===== config.mk =====
export PLATFORM = asap7
export DESIGN_NAME = uart_tx_param
export DESIGN_NICKNAME = d
export VERILOG_FILES = /design/src/rtl/uart_tx_param.sv
export SDC_FILE = /design/constraint.sdc
export NUM_CORES = 1
export LEC_CHECK = 0
export ABC_AREA = 1
export BUFFER_PORTS_ARGS = -buffer_cell BUFx4_ASAP7_75t_R
export CAP_MARGIN = 20
export CORE_AREA = 1 1 8.2 8.4
export CORNER = TC
export DETAILED_ROUTE_END_ITERATION = 10
export DIE_AREA = 0 0 9.2 9.4
export PLACE_DENSITY = 0.68
export SLEW_MARGIN = 5
export SYNTH_ARGS = -nofsm -noshare
export SYNTH_HDL_FRONTEND = slang
export SYNTH_SLANG_ARGS = --single-unit

===== constraint.sdc =====
# times in ps, capacitances in fF
create_clock -name clk0 -period 400 [get_ports clk0]
set_input_delay 60 -clock clk0 [delete_from_list [all_inputs] [get_ports clk0]]
set_output_delay 60 -clock clk0 [all_outputs]
set_load 5 [all_outputs]

===== src/rtl/uart_tx_param.sv =====
// Parameterised UART transmitter: start bit, DATA_W data bits LSB first, optional parity, STOP_BITS stop bits.
// Define UART_TX_PARITY_EN to insert one parity bit (even or odd per PARITY_ODD) after the data bits.
module uart_tx_param #(
  parameter int DATA_W       = 8,
  parameter int CLKS_PER_BIT = 16,
  parameter int STOP_BITS    = 1,
  parameter int PARITY_ODD   = 0
) (
  input  logic              clk0,
  input  logic              reset_in,
  input  logic [DATA_W-1:0] tx_data,
  input  logic              tx_valid,
  output logic              tx_ready,
  output logic              tx,
  output logic              busy,
  output logic              done
);

  localparam int BAUD_W = (CLKS_PER_BIT > 2) ? $clog2(CLKS_PER_BIT) : 1;
  localparam int BIT_W  = $clog2(DATA_W);

  localparam logic [BAUD_W-1:0] BAUD_LAST = BAUD_W'(CLKS_PER_BIT - 1);
  localparam logic [BIT_W-1:0]  DATA_LAST = BIT_W'(DATA_W - 1);
  localparam logic [BIT_W-1:0]  STOP_LAST = BIT_W'(STOP_BITS - 1);

  localparam logic [2:0] S_IDLE   = 3'd0;
  localparam logic [2:0] S_START  = 3'd1;
  localparam logic [2:0] S_DATA   = 3'd2;
`ifdef UART_TX_PARITY_EN
  localparam logic [2:0] S_PARITY = 3'd3;
`endif
  localparam logic [2:0] S_STOP   = 3'd4;

  function automatic logic parity_of(input logic [DATA_W-1:0] d);
    return (^d) ^ (PARITY_ODD != 0);
  endfunction

  logic [2:0]        state_q, state_d;
  logic [BAUD_W-1:0] baud_q,  baud_d;
  logic [BIT_W-1:0]  bit_q,   bit_d;
  logic [DATA_W-1:0] shift_q, shift_d;
  logic              tx_q,    tx_d;
  logic              busy_q,  busy_d;
  logic              done_q,  done_d;
`ifdef UART_TX_PARITY_EN
  logic              par_q,   par_d;
`endif
  logic              bit_end_s;

  assign bit_end_s = (baud_q == BAUD_LAST);

  // Next-state logic; tx_d is the line level for the cycle after the edge, so tx stays registered.
  always_comb begin
    state_d = state_q;
    baud_d  = baud_q + BAUD_W'(1);
    bit_d   = bit_q;
    shift_d = shift_q;
    tx_d    = tx_q;
    done_d  = 1'b0;
`ifdef UART_TX_PARITY_EN
    par_d   = par_q;
`endif
    case (state_q)
      S_IDLE: begin
        baud_d = '0;
        bit_d  = '0;
        tx_d   = 1'b1;
        if (tx_valid) begin
          shift_d = tx_data;
`ifdef UART_TX_PARITY_EN
          par_d   = parity_of(tx_data);
`endif
          state_d = S_START;
          tx_d    = 1'b0;
        end else begin
          state_d = S_IDLE;
        end
      end
      S_START: begin
        if (bit_end_s) begin
          state_d = S_DATA;
          baud_d  = '0;
          tx_d    = shift_q[0];
          shift_d = shift_q >> 1;
        end else begin
          state_d = S_START;
        end
      end
      S_DATA: begin
        if (bit_end_s) begin
          baud_d = '0;
          if (bit_q == DATA_LAST) begin
            bit_d   = '0;
`ifdef UART_TX_PARITY_EN
            state_d = S_PARITY;
            tx_d    = par_q;
`else
            state_d = S_STOP;
            tx_d    = 1'b1;
`endif
          end else begin
            bit_d   = bit_q + BIT_W'(1);
            tx_d    = shift_q[0];
            shift_d = shift_q >> 1;
          end
        end else begin
          state_d = S_DATA;
        end
      end
`ifdef UART_TX_PARITY_EN
      S_PARITY: begin
        if (bit_end_s) begin
          state_d = S_STOP;
          baud_d  = '0;
          tx_d    = 1'b1;
        end else begin
          state_d = S_PARITY;
        end
      end
`endif
      S_STOP: begin
        tx_d = 1'b1;
        if (bit_end_s) begin
          baud_d = '0;
          if (bit_q == STOP_LAST) begin
            state_d = S_IDLE;
            bit_d   = '0;
            done_d  = 1'b1;
          end else begin
            bit_d   = bit_q + BIT_W'(1);
          end
        end else begin
          state_d = S_STOP;
        end
      end
      default: begin
        state_d = S_IDLE;
        baud_d  = '0;
        bit_d   = '0;
        tx_d    = 1'b1;
      end
    endcase
    busy_d = (state_d != S_IDLE);
  end

  // State and output registers; reset aborts any frame immediately with the line idle high.
  always_ff @(posedge clk0 or negedge reset_in) begin
    if (!reset_in) begin
      state_q <= S_IDLE;
      baud_q  <= '0;
      bit_q   <= '0;
      shift_q <= '0;
      tx_q    <= 1'b1;
      busy_q  <= 1'b0;
      done_q  <= 1'b0;
`ifdef UART_TX_PARITY_EN
      par_q   <= 1'b0;
`endif
    end else begin
      state_q <= state_d;
      baud_q  <= baud_d;
      bit_q   <= bit_d;
      shift_q <= shift_d;
      tx_q    <= tx_d;
      busy_q  <= busy_d;
      done_q  <= done_d;
`ifdef UART_TX_PARITY_EN
      par_q   <= par_d;
`endif
    end
  end

  assign tx       = tx_q;
  assign busy     = busy_q;
  assign done     = done_q;
  assign tx_ready = ~busy_q;

endmodule


# Word-level counts from Yosys, hierarchy flattened

Index checks and enable logic that the tools add are counted.

Bits of input ports: 11
Register bits: 21
Word-level logic and storage cells: 56

Bitwise operators: 2
Equal/unequal tests: 10
Reductions and logical operators: 8
Add/sub/neg operators: 2
Mux-type cells: 27

Operator list:

| operator            | count |
|---|---|
| $mux 8              | 4 |
| $mux 3              | 8 |
| $pmux 8 s3          | 1 |
| $pmux 3 s4          | 1 |
| $ne 2x2->1 const B  | 5 |
| $pmux 3 s3          | 1 |
| $mux 1              | 8 |
| $mux 4              | 2 |
| $eq 3x3->1 const B  | 2 |
| $logic_not 3->1     | 2 |
| $reduce_bool 3->1   | 2 |
| $reduce_and 5->1    | 1 |
| $add 4x1->4 const B | 1 |
| $eq 4x4->1 const B  | 1 |
| $add 3x1->3 const B | 1 |
| $eq 3x1->1 const B  | 1 |
| $eq 3x2->1 const B  | 1 |
| $pmux 1 s3          | 1 |
| $reduce_and 3->1    | 1 |
| $reduce_or 3->1     | 1 |
| $mux 2              | 1 |
| $not 1->1           | 2 |
| $reduce_and 2->1    | 1 |

# Depth between registers and ports, before layout

Gate-level depths: netlist of the first run.

Word-level depth: 5
Depth in mapped cells: 8
Gate-level depth less buffers: 7

# Worst setup path after synthesis of the first run

Ideal clock, no wire load.

Path kind: register to register
Start: register state_q[2]
End: register shift_q[7]
Path buffers: 0
Required time: 372.5 ps
Stages on the path, launching flop included: 6
Arrival time: 226.1 ps
Setup slack: 146.4 ps
Cell sequence: DFFASRHQNx1 INVx1 AOI21x1 OAI21x1 NOR2x2 OAI21x1

Longest elaborated chain between the ends: 3

Ends and longest elaborated chain:

| what                                                                    | RTL line | source |
|---|---|---|
| from (decl)                                                             | 38       | `logic [2:0] state_q, state_d;` |
| from (signal assigned)                                                  | 160      | `state_q <= state_d;` |
| $eq 3x2->1, or another cell as far along                                | 63       | `case (state_q)` |
| $ne 2x2->1 (no source line) / $reduce_bool 3->1 (equally long branches) | --       |  |
| $reduce_and 5->1 (no source line)                                       | --       |  |
| to (signal assigned)                                                    | 163      | `shift_q <= shift_d;` |
| to (decl)                                                               | 41       | `logic [DATA_W-1:0] shift_q, shift_d;` |

Several ways; a longest one is shown, not always the timed one.
A chain may end at the register's enable or synchronous reset.

# Final worst setup path of the first run

Start: register state_q[0]
End: register shift_q[6]

Same word-level chain as after synthesis.

==> metrics.csv, run 1 <==
stage,metric,value,unit
run_status,outcome,completed,
power,Int Pwr,166,uW
detailed_routing,M4 routed WL,11,um
detailed_routing,M2 wire length,106,um
die,initial core utilization,37.9,%
yosys,"Async S/R FF share, synth",100,%
cells_and_area,fin nets,187,
power,clock share of power,8.8,%
setup_path,CP max FO,9,
setup_path,CP peak stage delay,101,ps
clocking,Max Buffers Root-to-Sink,2,
cells_and_area,# diodes,0,
setup_path,Slowest cell on crit path,DFFASRHQNx1,
die,Die Wd,9.20,um
setup_path,Worst path top cell family by delay,simple AND/OR/NAND/NOR gates,
detailed_routing,initial DRC count,1,
power,Leak,0.0146,uW
power,logic gate share of total power,56.7,%
yosys,Avg Inst Size Synth,0.140,um2
yosys,library cells used by synthesis,22,
flow_run,maxcap violations,0,
sta,Tightest Pin Transition,93.9,ps
clocking,CTS tree,built,
sta,hold slack final,13.8,ps
sta,max frequency,3450,MHz
setup_path,critical path arrival,320,ps
yosys,synth warn,1,
detailed_routing,drc violations,0,
yosys,synthesis-stage register bit count,21,
placement,DPL Wire Length,233,um
power,Power Total,328,uW
yosys,Area contributors post-synth,"DFFASRHQNx1, OAI21x1, NAND2x1",
yosys,synth cell count leaders,"NAND2x1, OAI21x1, DFFASRHQNx1, INVx1, NOR2x1",
sta,fin crit share,72.5,%
cells_and_area,share of layout cells above drive strength 1,21.1,%
yosys,Yosys top cell by area,DFFASRHQNx1,
setup_path,critical path endpoint category,flop,
power,Max rail drop VDD,2.44,mV
setup_path,crit path buf inv count,1,
detailed_routing,Post-DRT Antenna Nets,0,
sta,min Tclk post-route,290,ps
clocking,CTS sink cnt,21,
die,core area,52.0,um2
die,# IOs,15,
cells_and_area,final non-filler cell area,23.3,um2
yosys,register area share after synthesis,40.4,%
clocking,Skew-Pair Late Insertion Delay,47,ps
sta,Setup TNS,0,ps
power,P per Cell Area,14100,nW/um2
clocking,root cell of the clock tree,BUFx2,
setup_path,crit path cell chain,NAND2x2 -> NOR2x2 -> NOR2x2 -> NOR2x2 -> INVx2 -> NAND2x2 -> OAI21x1,
global_routing,first-pass GRT wire length,497,um
sta,Hold Fails Final Rpt,0,
detailed_routing,Detail Route M3 WL,152,um
clocking,clock-pin slew on the worst setup and hold paths,35,ps
global_routing,GR Util All Layers,4.42,%
global_routing,largest net degree at the start of global routing,22,
setup_path,critical path's most frequent cell,NOR2x2,
sta,final setup fails,0,
clocking,"Setup Fix Bufs, Post-CTS",0,
yosys,top-area cell type share of the netlist area,40.4,%
cells_and_area,Layout area overhead,18.4,%
placement,GPL Wtd Cong,0.491,
detailed_routing,drt wl/cell,1.23,um
yosys,Most used DFF post-synth,DFFASRHQNx1,
detailed_routing,final wirelength,281,um
die,Die Height,9.40,um
sta,RSZ-0062 raised after global routing,no,
clocking,TritonCTS Buffers,3,
clocking,H-tree levels,1,
power,Net Switching,162,uW
sta,final clock skew,4.07,ps
die,die area,86.5,um2
sta,Max-slew headroom,70.6,%
yosys,"Cell Area, Synth",19.7,um2
setup_path,worst path required time,430,ps
setup_path,CP Launch Type,flop,
placement,post-placement cell area,23.0,um2
detailed_routing,via count,1172,
setup_path,Setup CP Type,flop to flop,
global_routing,vias in the first global route,1186,
yosys,Syn Inst Count,141,
min_path,Hold WC Path Type,input port to async pin,
global_routing,GR Overflow Total,0,
sta,max-slew violations,0,
power,Reg power frac,34.5,%
clocking,hold_buf cts,0,
die,num rows,27,
detailed_routing,Vias/cell,5.12,
power,switching share of total power,49.4,%
clocking,# resized after CTS,0,
detailed_routing,TritonRoute pass-1 iters,2,
placement,Port Buffers,14,
area by class of cell:
class / instances / area, um2
fillers: 274 / 28.7
repair buffers: 15 / 1.52
flip-flops and latches: 21 / 7.96
tie cells: 21 / 0.919
multi-input cells: 91 / 9.96
well taps: 54 / 1.57
clock buffers: 4 / 0.292
inverters: 23 / 1.08
final timing paths:
path                                  from    endpoint  slack, ps  depth (start not counted)
worst max-delay path            state_q[0]  shift_q[6]        110                          7
worst min-delay path              reset_in        busy         14                          1
worst max register to register  state_q[0]  shift_q[6]        110                          7
worst min register to register  shift_q[7]  shift_q[7]         57                          1
max in group asynchronous         reset_in          tx        349                          1
min in group clk0               tx_data[3]  shift_q[3]         34                          3
flip-flops by register name, indices dropped and copies added, names as in the netlist:
register  flops
baud_q        4
bit_q         3
busy          1
done          1
shift_q       8
state_q       3
tx            1
power by group through the flow:
stage | Clock [uW] | Sequential (uW) | Combinational, uW
3_5_place_dp | 0 | 115 | 187
6_report | 29.0 | 113 | 186
4_1_cts | 29.4 | 113 | 188
5_1_grt | 30.8 | 115 | 197
3_3_place_gp | 0 | 115 | 184
2_1_floorplan | 0 | 108 | 175
stage by stage:
step           util [%]  cells  worst slack [ps]
2_1_floorplan         -    161               146
3_3_place_gp       44.3    225               114
3_5_place_dp       44.3    225               111
4_1_cts            44.8    229               109
5_1_grt            44.8    229              98.0
6_report           44.8    229               110
worst reg2reg max path, stage by stage, from the launching register on:
cell         delay [ps]
DFFASRHQNx1         101
NAND2x2              33
NOR2x2               25
NOR2x2               24
NOR2x2               34
INVx2                19
NAND2x2              20
OAI21x1              17
cell usage in the layout, fill, tap and decap left out:
master and count:
NAND2x1 27, OAI21x1 27, DFFASRHQNx1 21, TIEHIx1 21
INVx1 19, BUFx4 14, NOR2x1 8, NOR2x2 6
AOI21x1 6, AND3x1 5, BUFx2 4, AND2x2 3
INVx2 3, NAND3x1 2, NAND2x2 2, XOR2x2 2
NAND3x2 1, AO21x1 1, NOR3x1 1, INVx3 1
BUFx3 1
cell families (layout without fill, tap and decap cells):
family                    after synthesis  in the layout  share of synthesized area [%]
other                                   1             21                          0.222
buffers and inverters                  28             42                           8.74
DFF                                    21             21                           40.4
and+or+nand+nor                        55             55                           29.0
AOI/OAI and AO/OA                      34             34                           20.0
xor gates and xnor gates                2              2                           1.63
per-layer routing:
layer | vias up | track usage (%) | part of all wire [%]
M1 | 482 | - | -
M2 | 644 | 9.21 | 38
M3 | 33 | 9.53 | 54
M4 | 13 | 0.978 | 3.9
M5 | 0 | 1.69 | 3.6
M6 | 0 | 0 | 0
M7 | - | 0 | 0
Power figures use the tool's default switching activity.
==> run 2: changes to the inputs <==
--- a/config.mk
+++ b/config.mk
@@ -5,7 +5,7 @@
 export SDC_FILE = /design/constraint.sdc
 export NUM_CORES = 1
 export LEC_CHECK = 0
-export ABC_AREA = 1
+export ABC_AREA = 0
 export BUFFER_PORTS_ARGS = -buffer_cell BUFx4_ASAP7_75t_R
 export CAP_MARGIN = 20
 export CORE_AREA = 1 1 8.2 8.4
==> constraint.sdc (replaced) <==
# times in ps, capacitances in fF
create_clock -name clk0 -period 280 [get_ports clk0]
set_input_delay 42 -clock clk0 [delete_from_list [all_inputs] [get_ports clk0]]
set_output_delay 42 -clock clk0 [all_outputs]
set_load 5 [all_outputs]
==> run 2 against run 1 <==
Worst setup slack got worse by 98 ps. Global-route usage up 1.3 points. Routed wire length increased by 32%. Clock-buffer cell count is the same. Critical path depth is 3 lower. Critical path type unchanged. Critical endpoint is now shift_q[3].
==> metrics.csv, run 2 <==
stage,metric,value,unit,change
run_status,outcome,completed,,unchanged
cells_and_area,Biggest register,shift_q,,unchanged
setup_path,Slowest cell on crit path,DFFASRHQNx1,,unchanged
yosys,Syn Inst Count,133,,was 141
die,core area,52.0,um2,unchanged
setup_path,CP peak stage delay,86,ps,was 101 ps
sta,Setup TNS,0,ps,unchanged
clocking,Max Buffers Root-to-Sink,2,,unchanged
detailed_routing,via count,1384,,was 1172
sta,final setup fails,0,,unchanged
cells_and_area,top flop regs,"shift_q (8), baud_q (4)",,unchanged
global_routing,GR Util All Layers,5.72,%,was 4.42%
clocking,H-tree levels,1,,unchanged
cells_and_area,Layout Cells excl Fill,232,,was 229
yosys,register area share after synthesis,40.4,%,unchanged
sta,Hold Fails Final Rpt,0,,unchanged
setup_path,CP Launch Type,flop,,unchanged
global_routing,M2 usage in global routing,12.3,%,was 9.21%
setup_path,critical path endpoint category,flop,,unchanged
cells_and_area,Layout area overhead,23.1,%,was 18.4%
die,die area,86.5,um2,unchanged
cells_and_area,share of layout cells above drive strength 1,35.4,%,was 21.1%
yosys,synth cell count leaders,"DFFASRHQNx1, INVx1, AND3x1, AO21x1",,"was NAND2x1, OAI21x1, DFFASRHQNx1, INVx1, NOR2x1"
clocking,hold_buf cts,1,,was 0
clocking,Skew-Pair Late Insertion Delay,48,ps,was 47 ps
die,Die Wd,9.20,um,unchanged
yosys,Area contributors post-synth,"DFFASRHQNx1, AO31x2, AND3x1",,"was DFFASRHQNx1, OAI21x1, NAND2x1"
detailed_routing,final wirelength,372,um,was 281 um
yosys,Yosys top cell by area,DFFASRHQNx1,,unchanged
global_routing,M4 Use GR,1.35,%,was 0.978%
setup_path,critical path arrival,301,ps,was 320 ps
detailed_routing,drt wl/cell,1.60,um,was 1.23 um
sta,RSZ-0062 raised after global routing,no,,unchanged
yosys,Avg Inst Size Synth,0.148,um2,was 0.140 um2
clocking,"Setup Fix Bufs, Post-CTS",0,,unchanged
detailed_routing,initial DRC count,16,,was 1
sta,Tightest Pin Transition,85.0,ps,was 93.9 ps
global_routing,GR Overflow Total,0,,unchanged
placement,GPL Wtd Cong,0.511,,was 0.491
sta,hold slack final,11.2,ps,was 13.8 ps
placement,Port Buffers,14,,unchanged
cells_and_area,Fillers,272,,was 274
detailed_routing,TritonRoute pass-1 iters,4,,was 2
die,num rows,27,,unchanged
global_routing,first-pass GRT wire length,636,um,was 497 um
flow_run,maxcap violations,0,,unchanged
die,initial core utilization,37.9,%,unchanged
die,# IOs,15,,unchanged
cells_and_area,# diodes,0,,unchanged
setup_path,crit path cell chain,AND4x2 -> AO21x1 -> NAND3x2 -> OA21x2,,was NAND2x2 -> NOR2x2 -> NOR2x2 -> NOR2x2 -> INVx2 -> NAND2x2 -> OAI21x1
min_path,Hold WC Path Type,input port to async pin,,unchanged
yosys,synthesis-stage register bit count,21,,unchanged
sta,fin crit share,95.7,%,was 72.5%
yosys,most frequent cell after synthesis,DFFASRHQNx1,,
setup_path,worst path required time,313,ps,was 430 ps
global_routing,busiest grt layer,M3,,unchanged
power,P per Cell Area,19400,nW/um2,was 14100 nW/um2
cells_and_area,area of the multi-input gates,9.83,um2,was 9.96 um2
setup_path,CP max FO,9,,unchanged
detailed_routing,Post-DRT Antenna Nets,0,,unchanged
yosys,"Async S/R FF share, synth",100,%,unchanged
setup_path,Setup CP Type,flop to flop,,unchanged
placement,Inst Count DP,227,,was 225
clocking,TritonCTS Buffers,3,,unchanged
power,Max rail drop VDD,4.48,mV,was 2.44 mV
die,Die Height,9.40,um,unchanged
yosys,library cells used by synthesis,32,,was 22
detailed_routing,drc violations,0,,unchanged
sta,max-slew violations,0,,unchanged
clocking,root cell of the clock tree,BUFx2,,unchanged
sta,min Tclk post-route,268,ps,was 290 ps
yosys,top-area cell type share of the netlist area,40.4,%,unchanged
global_routing,vias in the first global route,1359,,was 1186
clocking,# resized after CTS,0,,unchanged
yosys,synth warn,1,,unchanged
cells_and_area,max FFs per register,8,,unchanged
detailed_routing,Vias/cell,5.97,,was 5.12
sta,Max-slew headroom,73.4,%,was 70.6%
placement,DPL Wire Length,291,um,was 233 um
sta,final clock skew,4.31,ps,was 4.07 ps
clocking,clock-pin slew on the worst setup and hold paths,37,ps,was 35 ps
clocking,CTS sink cnt,21,,unchanged
sta,max frequency,3730,MHz,was 3450 MHz
clocking,CTS tree,built,,unchanged
cells_and_area,Reg area,7.96,um2,unchanged
cells_and_area,fin nets,190,,was 187
cells_and_area,most frequent cells in the layout,"DFFASRHQNx1, TIEHIx1, INVx1",,"was NAND2x1, OAI21x1, DFFASRHQNx1, TIEHIx1, INVx1"
yosys,"Cell Area, Synth",19.7,um2,unchanged
global_routing,grt M3 use,12.3,%,was 9.53%
power,Leak,0.0178,uW,was 0.0146 uW
yosys,Most used DFF post-synth,DFFASRHQNx1,,unchanged
global_routing,largest net degree at the start of global routing,22,,unchanged
## run 2: cell type report
cell class	instances	area share, %
Multi-Input combinational cell	85	40.6
Sequential cell	21	32.9
Timing Repair Buffer	29	11.3
Tap cell	54	6.50
Tie cell	21	3.79
Inverter	18	3.31
Clock buffer	4	1.74
## run 2: cell families (layout without fill, tap and decap cells)
| group | Yosys count | count (layout) | synth area share, % |
|---|---|---|---|
| xor gates and xnor gates | 4 | 4 | 3.33 |
| DFF | 21 | 21 | 40.4 |
| buffers and inverters | 26 | 51 | 9.41 |
| and+or+nand+nor | 42 | 42 | 21.1 |
| AOI/OAI and AO/OA | 39 | 39 | 25.5 |
| other | 1 | 21 | 0.222 |
## run 2: layer usage
| metal | wire [um] | vias up |
|---|---|---|
| M7 | 0 | - |
| M5 | 8 | 0 |
| M3 | 199 | 57 |
| M1 | - | 525 |
| M2 | 143 | 792 |
| M6 | 0 | 0 |
| M4 | 21 | 10 |
## run 2: worst max-delay path, delay by kind of cell (launching register included)
kind	cells	cell delay (ps)
flops	1	86
compound gates	2	83
simple gates	2	83
## run 2: per-stage QoR
step / total power [uW] / instance area [um2] / utilization, % / setup WS, ps
detailed placement: 420 / 23.7 / 45.7 / 18.5
global route: 487 / 24.2 / 46.6 / 5.34
finish: 470 / 24.2 / 46.6 / 12.2
floorplan: 377 / 20.6 / - / 33.5
CTS: 473 / 24.2 / 46.6 / 12.6
global placement: 413 / 23.7 / 45.7 / 25.9
## run 2: worst paths after layout
kind / start / to / slack [ps] / depth (start not counted)
setup / recovery: state_q[2] / shift_q[3] / 12 / 4
hold / removal: reset_in / shift_q[3] / 11 / 2
setup reg to reg: state_q[2] / shift_q[3] / 12 / 4
hold reg to reg: shift_q[7] / shift_q[6] / 69 / 3
max in group asynchronous: reset_in / tx / 231 / 2
min in group clk0: tx_data[7] / shift_q[7] / 16 / 2
## run 2: report_power, final
| part | switching (uW) | internal (uW) |
|---|---|---|
| logic | 130 | 139 |
| clock network | 27.5 | 26.0 |
| registers | 23.7 | 124 |
| total | 181 | 290 |
==> run 3: changes to the inputs <==
--- a/config.mk
+++ b/config.mk
@@ -13,6 +13,7 @@
 export DETAILED_ROUTE_END_ITERATION = 10
 export DIE_AREA = 0 0 9.2 9.4
 export PLACE_DENSITY = 0.68
+export SETUP_SLACK_MARGIN = 20.0
 export SLEW_MARGIN = 5
 export SYNTH_ARGS = -nofsm -noshare
 export SYNTH_HDL_FRONTEND = slang
==> run 3 against run 2 <==
Sequential cell count is the same. Via count grew 1.4%. Clock skew shrank 0.19 ps. Critical path depth is the same. Hold slack lost 0.13 ps. Die area is the same. Clock-buffer cell count is the same. Fmax grew 3.7%. Power grew 0.32%. Largest cell class unchanged.
==> metrics.csv, run 3 (synthesized netlist as in run 2, its figures left out) <==
stage,metric,value,unit,change
run_status,outcome,completed,,unchanged
clocking,H-tree levels,1,,unchanged
setup_path,Worst R2R Path Depth,4,,unchanged
power,clock share of power,11.4,%,about the same
sta,max frequency,3870,MHz,was 3730 MHz
cells_and_area,Biggest register,shift_q,,unchanged
cells_and_area,most frequent cells in the layout,"DFFASRHQNx1, TIEHIx1, INVx1, BUFx3",,"was DFFASRHQNx1, TIEHIx1, INVx1"
clocking,root cell of the clock tree,BUFx2,,unchanged
detailed_routing,M2 wire length,140,um,was 143 um
clocking,CTS sink cnt,21,,unchanged
power,logic gate share of total power,57.2,%,was 57.1%
flow_run,maxcap violations,0,,unchanged
clocking,clock-pin slew on the worst setup and hold paths,36,ps,was 37 ps
cells_and_area,max FFs per register,8,,unchanged
detailed_routing,Post-DRT Antenna Nets,0,,unchanged
placement,DPL Wire Length,291,um,unchanged
detailed_routing,drc violations,0,,unchanged
cells_and_area,Fillers,269,,was 272
min_path,Hold WC Path Type,input port to async pin,,unchanged
power,Power Total,472,uW,was 470 uW
power,Net Switching,182,uW,was 181 uW
power,Reg power frac,31.4,%,was 31.5%
setup_path,critical path arrival,291,ps,was 301 ps
placement,post-placement cell area,23.7,um2,unchanged
setup_path,critical path endpoint category,flop,,unchanged
placement,GPL Wtd Cong,0.511,,unchanged
global_routing,vias in the first global route,1371,,was 1359
power,P per Cell Area,19300,nW/um2,was 19400 nW/um2
sta,Max-slew headroom,73.4,%,about the same
die,core area,52.0,um2,unchanged
sta,RSZ-0062 raised after global routing,yes,,was no
die,initial core utilization,37.9,%,unchanged
detailed_routing,via count,1403,,was 1384
clocking,Skew-Pair Late Insertion Delay,48,ps,about the same
cells_and_area,final non-filler cell area,24.5,um2,was 24.2 um2
detailed_routing,initial DRC count,21,,was 16
clocking,TritonCTS Buffers,3,,unchanged
sta,final clock skew,4.12,ps,was 4.31 ps
sta,Setup TNS,0,ps,unchanged
clocking,CTS tree,built,,unchanged
cells_and_area,fin nets,192,,was 190
power,Leak,0.0183,uW,was 0.0178 uW
setup_path,worst path required time,313,ps,about the same
sta,fin crit share,92.3,%,was 95.7%
power,Max rail drop VDD,4.56,mV,was 4.48 mV
global_routing,GR Util All Layers,5.77,%,was 5.72%
setup_path,CP Launch Type,flop,,unchanged
detailed_routing,final wirelength,373,um,was 372 um
sta,Hold Fails Final Rpt,0,,unchanged
global_routing,largest net degree at the start of global routing,22,,unchanged
detailed_routing,Detail Route M3 WL,198,um,was 199 um
detailed_routing,M4 routed WL,26,um,was 21 um
cells_and_area,Layout area overhead,24.4,%,was 23.1%
clocking,Max Buffers Root-to-Sink,2,,unchanged
detailed_routing,Vias/cell,6.00,,was 5.97
sta,hold slack final,11.1,ps,was 11.2 ps
setup_path,Reg-to-Reg Start,state_q[0],,was state_q[2]
die,Die Wd,9.20,um,unchanged
cells_and_area,# diodes,0,,unchanged
detailed_routing,TritonRoute pass-1 iters,3,,was 4
power,switching share of total power,38.6,%,was 38.4%
die,num rows,27,,unchanged
detailed_routing,drt wl/cell,1.59,um,was 1.60 um
cells_and_area,share of layout cells above drive strength 1,37.2,%,was 35.4%
setup_path,Setup CP Type,flop to flop,,unchanged
global_routing,GR Overflow Total,0,,unchanged
setup_path,flop-to-flop setup slack,22,ps,was 12 ps
sta,min Tclk post-route,258,ps,was 268 ps
setup_path,CP max FO,9,,unchanged
global_routing,first-pass GRT wire length,642,um,was 636 um
power,Int Pwr,290,uW,about the same
sta,Tightest Pin Transition,85.0,ps,about the same
placement,Port Buffers,14,,unchanged
sta,max-slew violations,0,,unchanged
cells_and_area,top flop regs,"shift_q (8), baud_q (4)",,unchanged
setup_path,reg2reg end,shift_q[2],,was shift_q[3]
placement,Inst Count DP,227,,unchanged
die,# IOs,15,,unchanged
die,Die Height,9.40,um,unchanged
cells_and_area,Layout Cells excl Fill,234,,was 232
die,die area,86.5,um2,unchanged
sta,final setup fails,0,,unchanged
run 3: cell types whose count changed in the layout (fill, tap and decap cells not counted):
cell | previous run | this run
BUFx3 | 14 | 16
NAND2x1 | 7 | 6
NAND2x2 | 0 | 1
OR4x1 | 1 | 0
OR4x2 | 1 | 2
run 3: per-layer routing:
layer,global-route usage (%),vias to the layer above,share of wire [%]
M3,12.5,66,53
M2,12.4,798,38
M4,1.35,10,7.0
M6,0,0,0
M1,-,529,-
M5,1.59,0,2.1
M7,0,-,0
run 3: power groups by stage:
stage                     sequential (uW)  combinational [uW]  clock [uW]
after global placement                150                 263           0
final                                 148                 270        53.7
after CTS                             148                 269        55.1
after detailed placement              151                 269           0
after floorplan                       152                 225           0
after global routing                  150                 282        57.2
run 3: what timing repair did:
item                       in CTS  in global routing
setup buffers                   2                  0
hold endpoints to repair       20                  0
setup endpoints to repair       8                  9
pin swaps                       1                  0
gates cloned                    0                  0
resized for setup               0                  2
hold buffers                    1                  0
run 3: final cells by class:
| type | instances | area, um2 | area share (%) |
|---|---|---|---|
| sequential | 21 | 7.96 | 32.5 |
| inverter | 18 | 0.802 | 3.28 |
| clock buffer | 4 | 0.423 | 1.73 |
| tie | 21 | 0.919 | 3.75 |
| tap | 54 | 1.57 | 6.43 |
| multi-input combinational | 85 | 9.90 | 40.4 |
| timing repair buffer | 31 | 2.90 | 11.9 |
run 3: worst max-delay path by stage:
stage | endpoint | start | cells after the start
global placement | bit_q[2] | baud_q[1] | 4
detailed placement | shift_q[1] | state_q[2] | 4
finish | shift_q[2] | state_q[0] | 4
global route | shift_q[4] | state_q[0] | 4
CTS | bit_q[2] | baud_q[1] | 4
floorplan | shift_q[0] | bit_q[1] | 5
run 3: through the flow:
stage | utilization (%) | setup slack [ps]
after floorplan | - | 33.5
after global placement | 45.7 | 25.9
after detailed placement | 45.7 | 18.5
after CTS | 47.0 | 21.1
after global routing | 47.1 | 15.1
final | 47.1 | 21.6
run 3: critical path, cell delays in order (launching register included):
cell and delay [ps]:
DFFASRHQNx1 78, AND4x2 34, AO21x1 51, NAND3x2 46
OA21x2 32
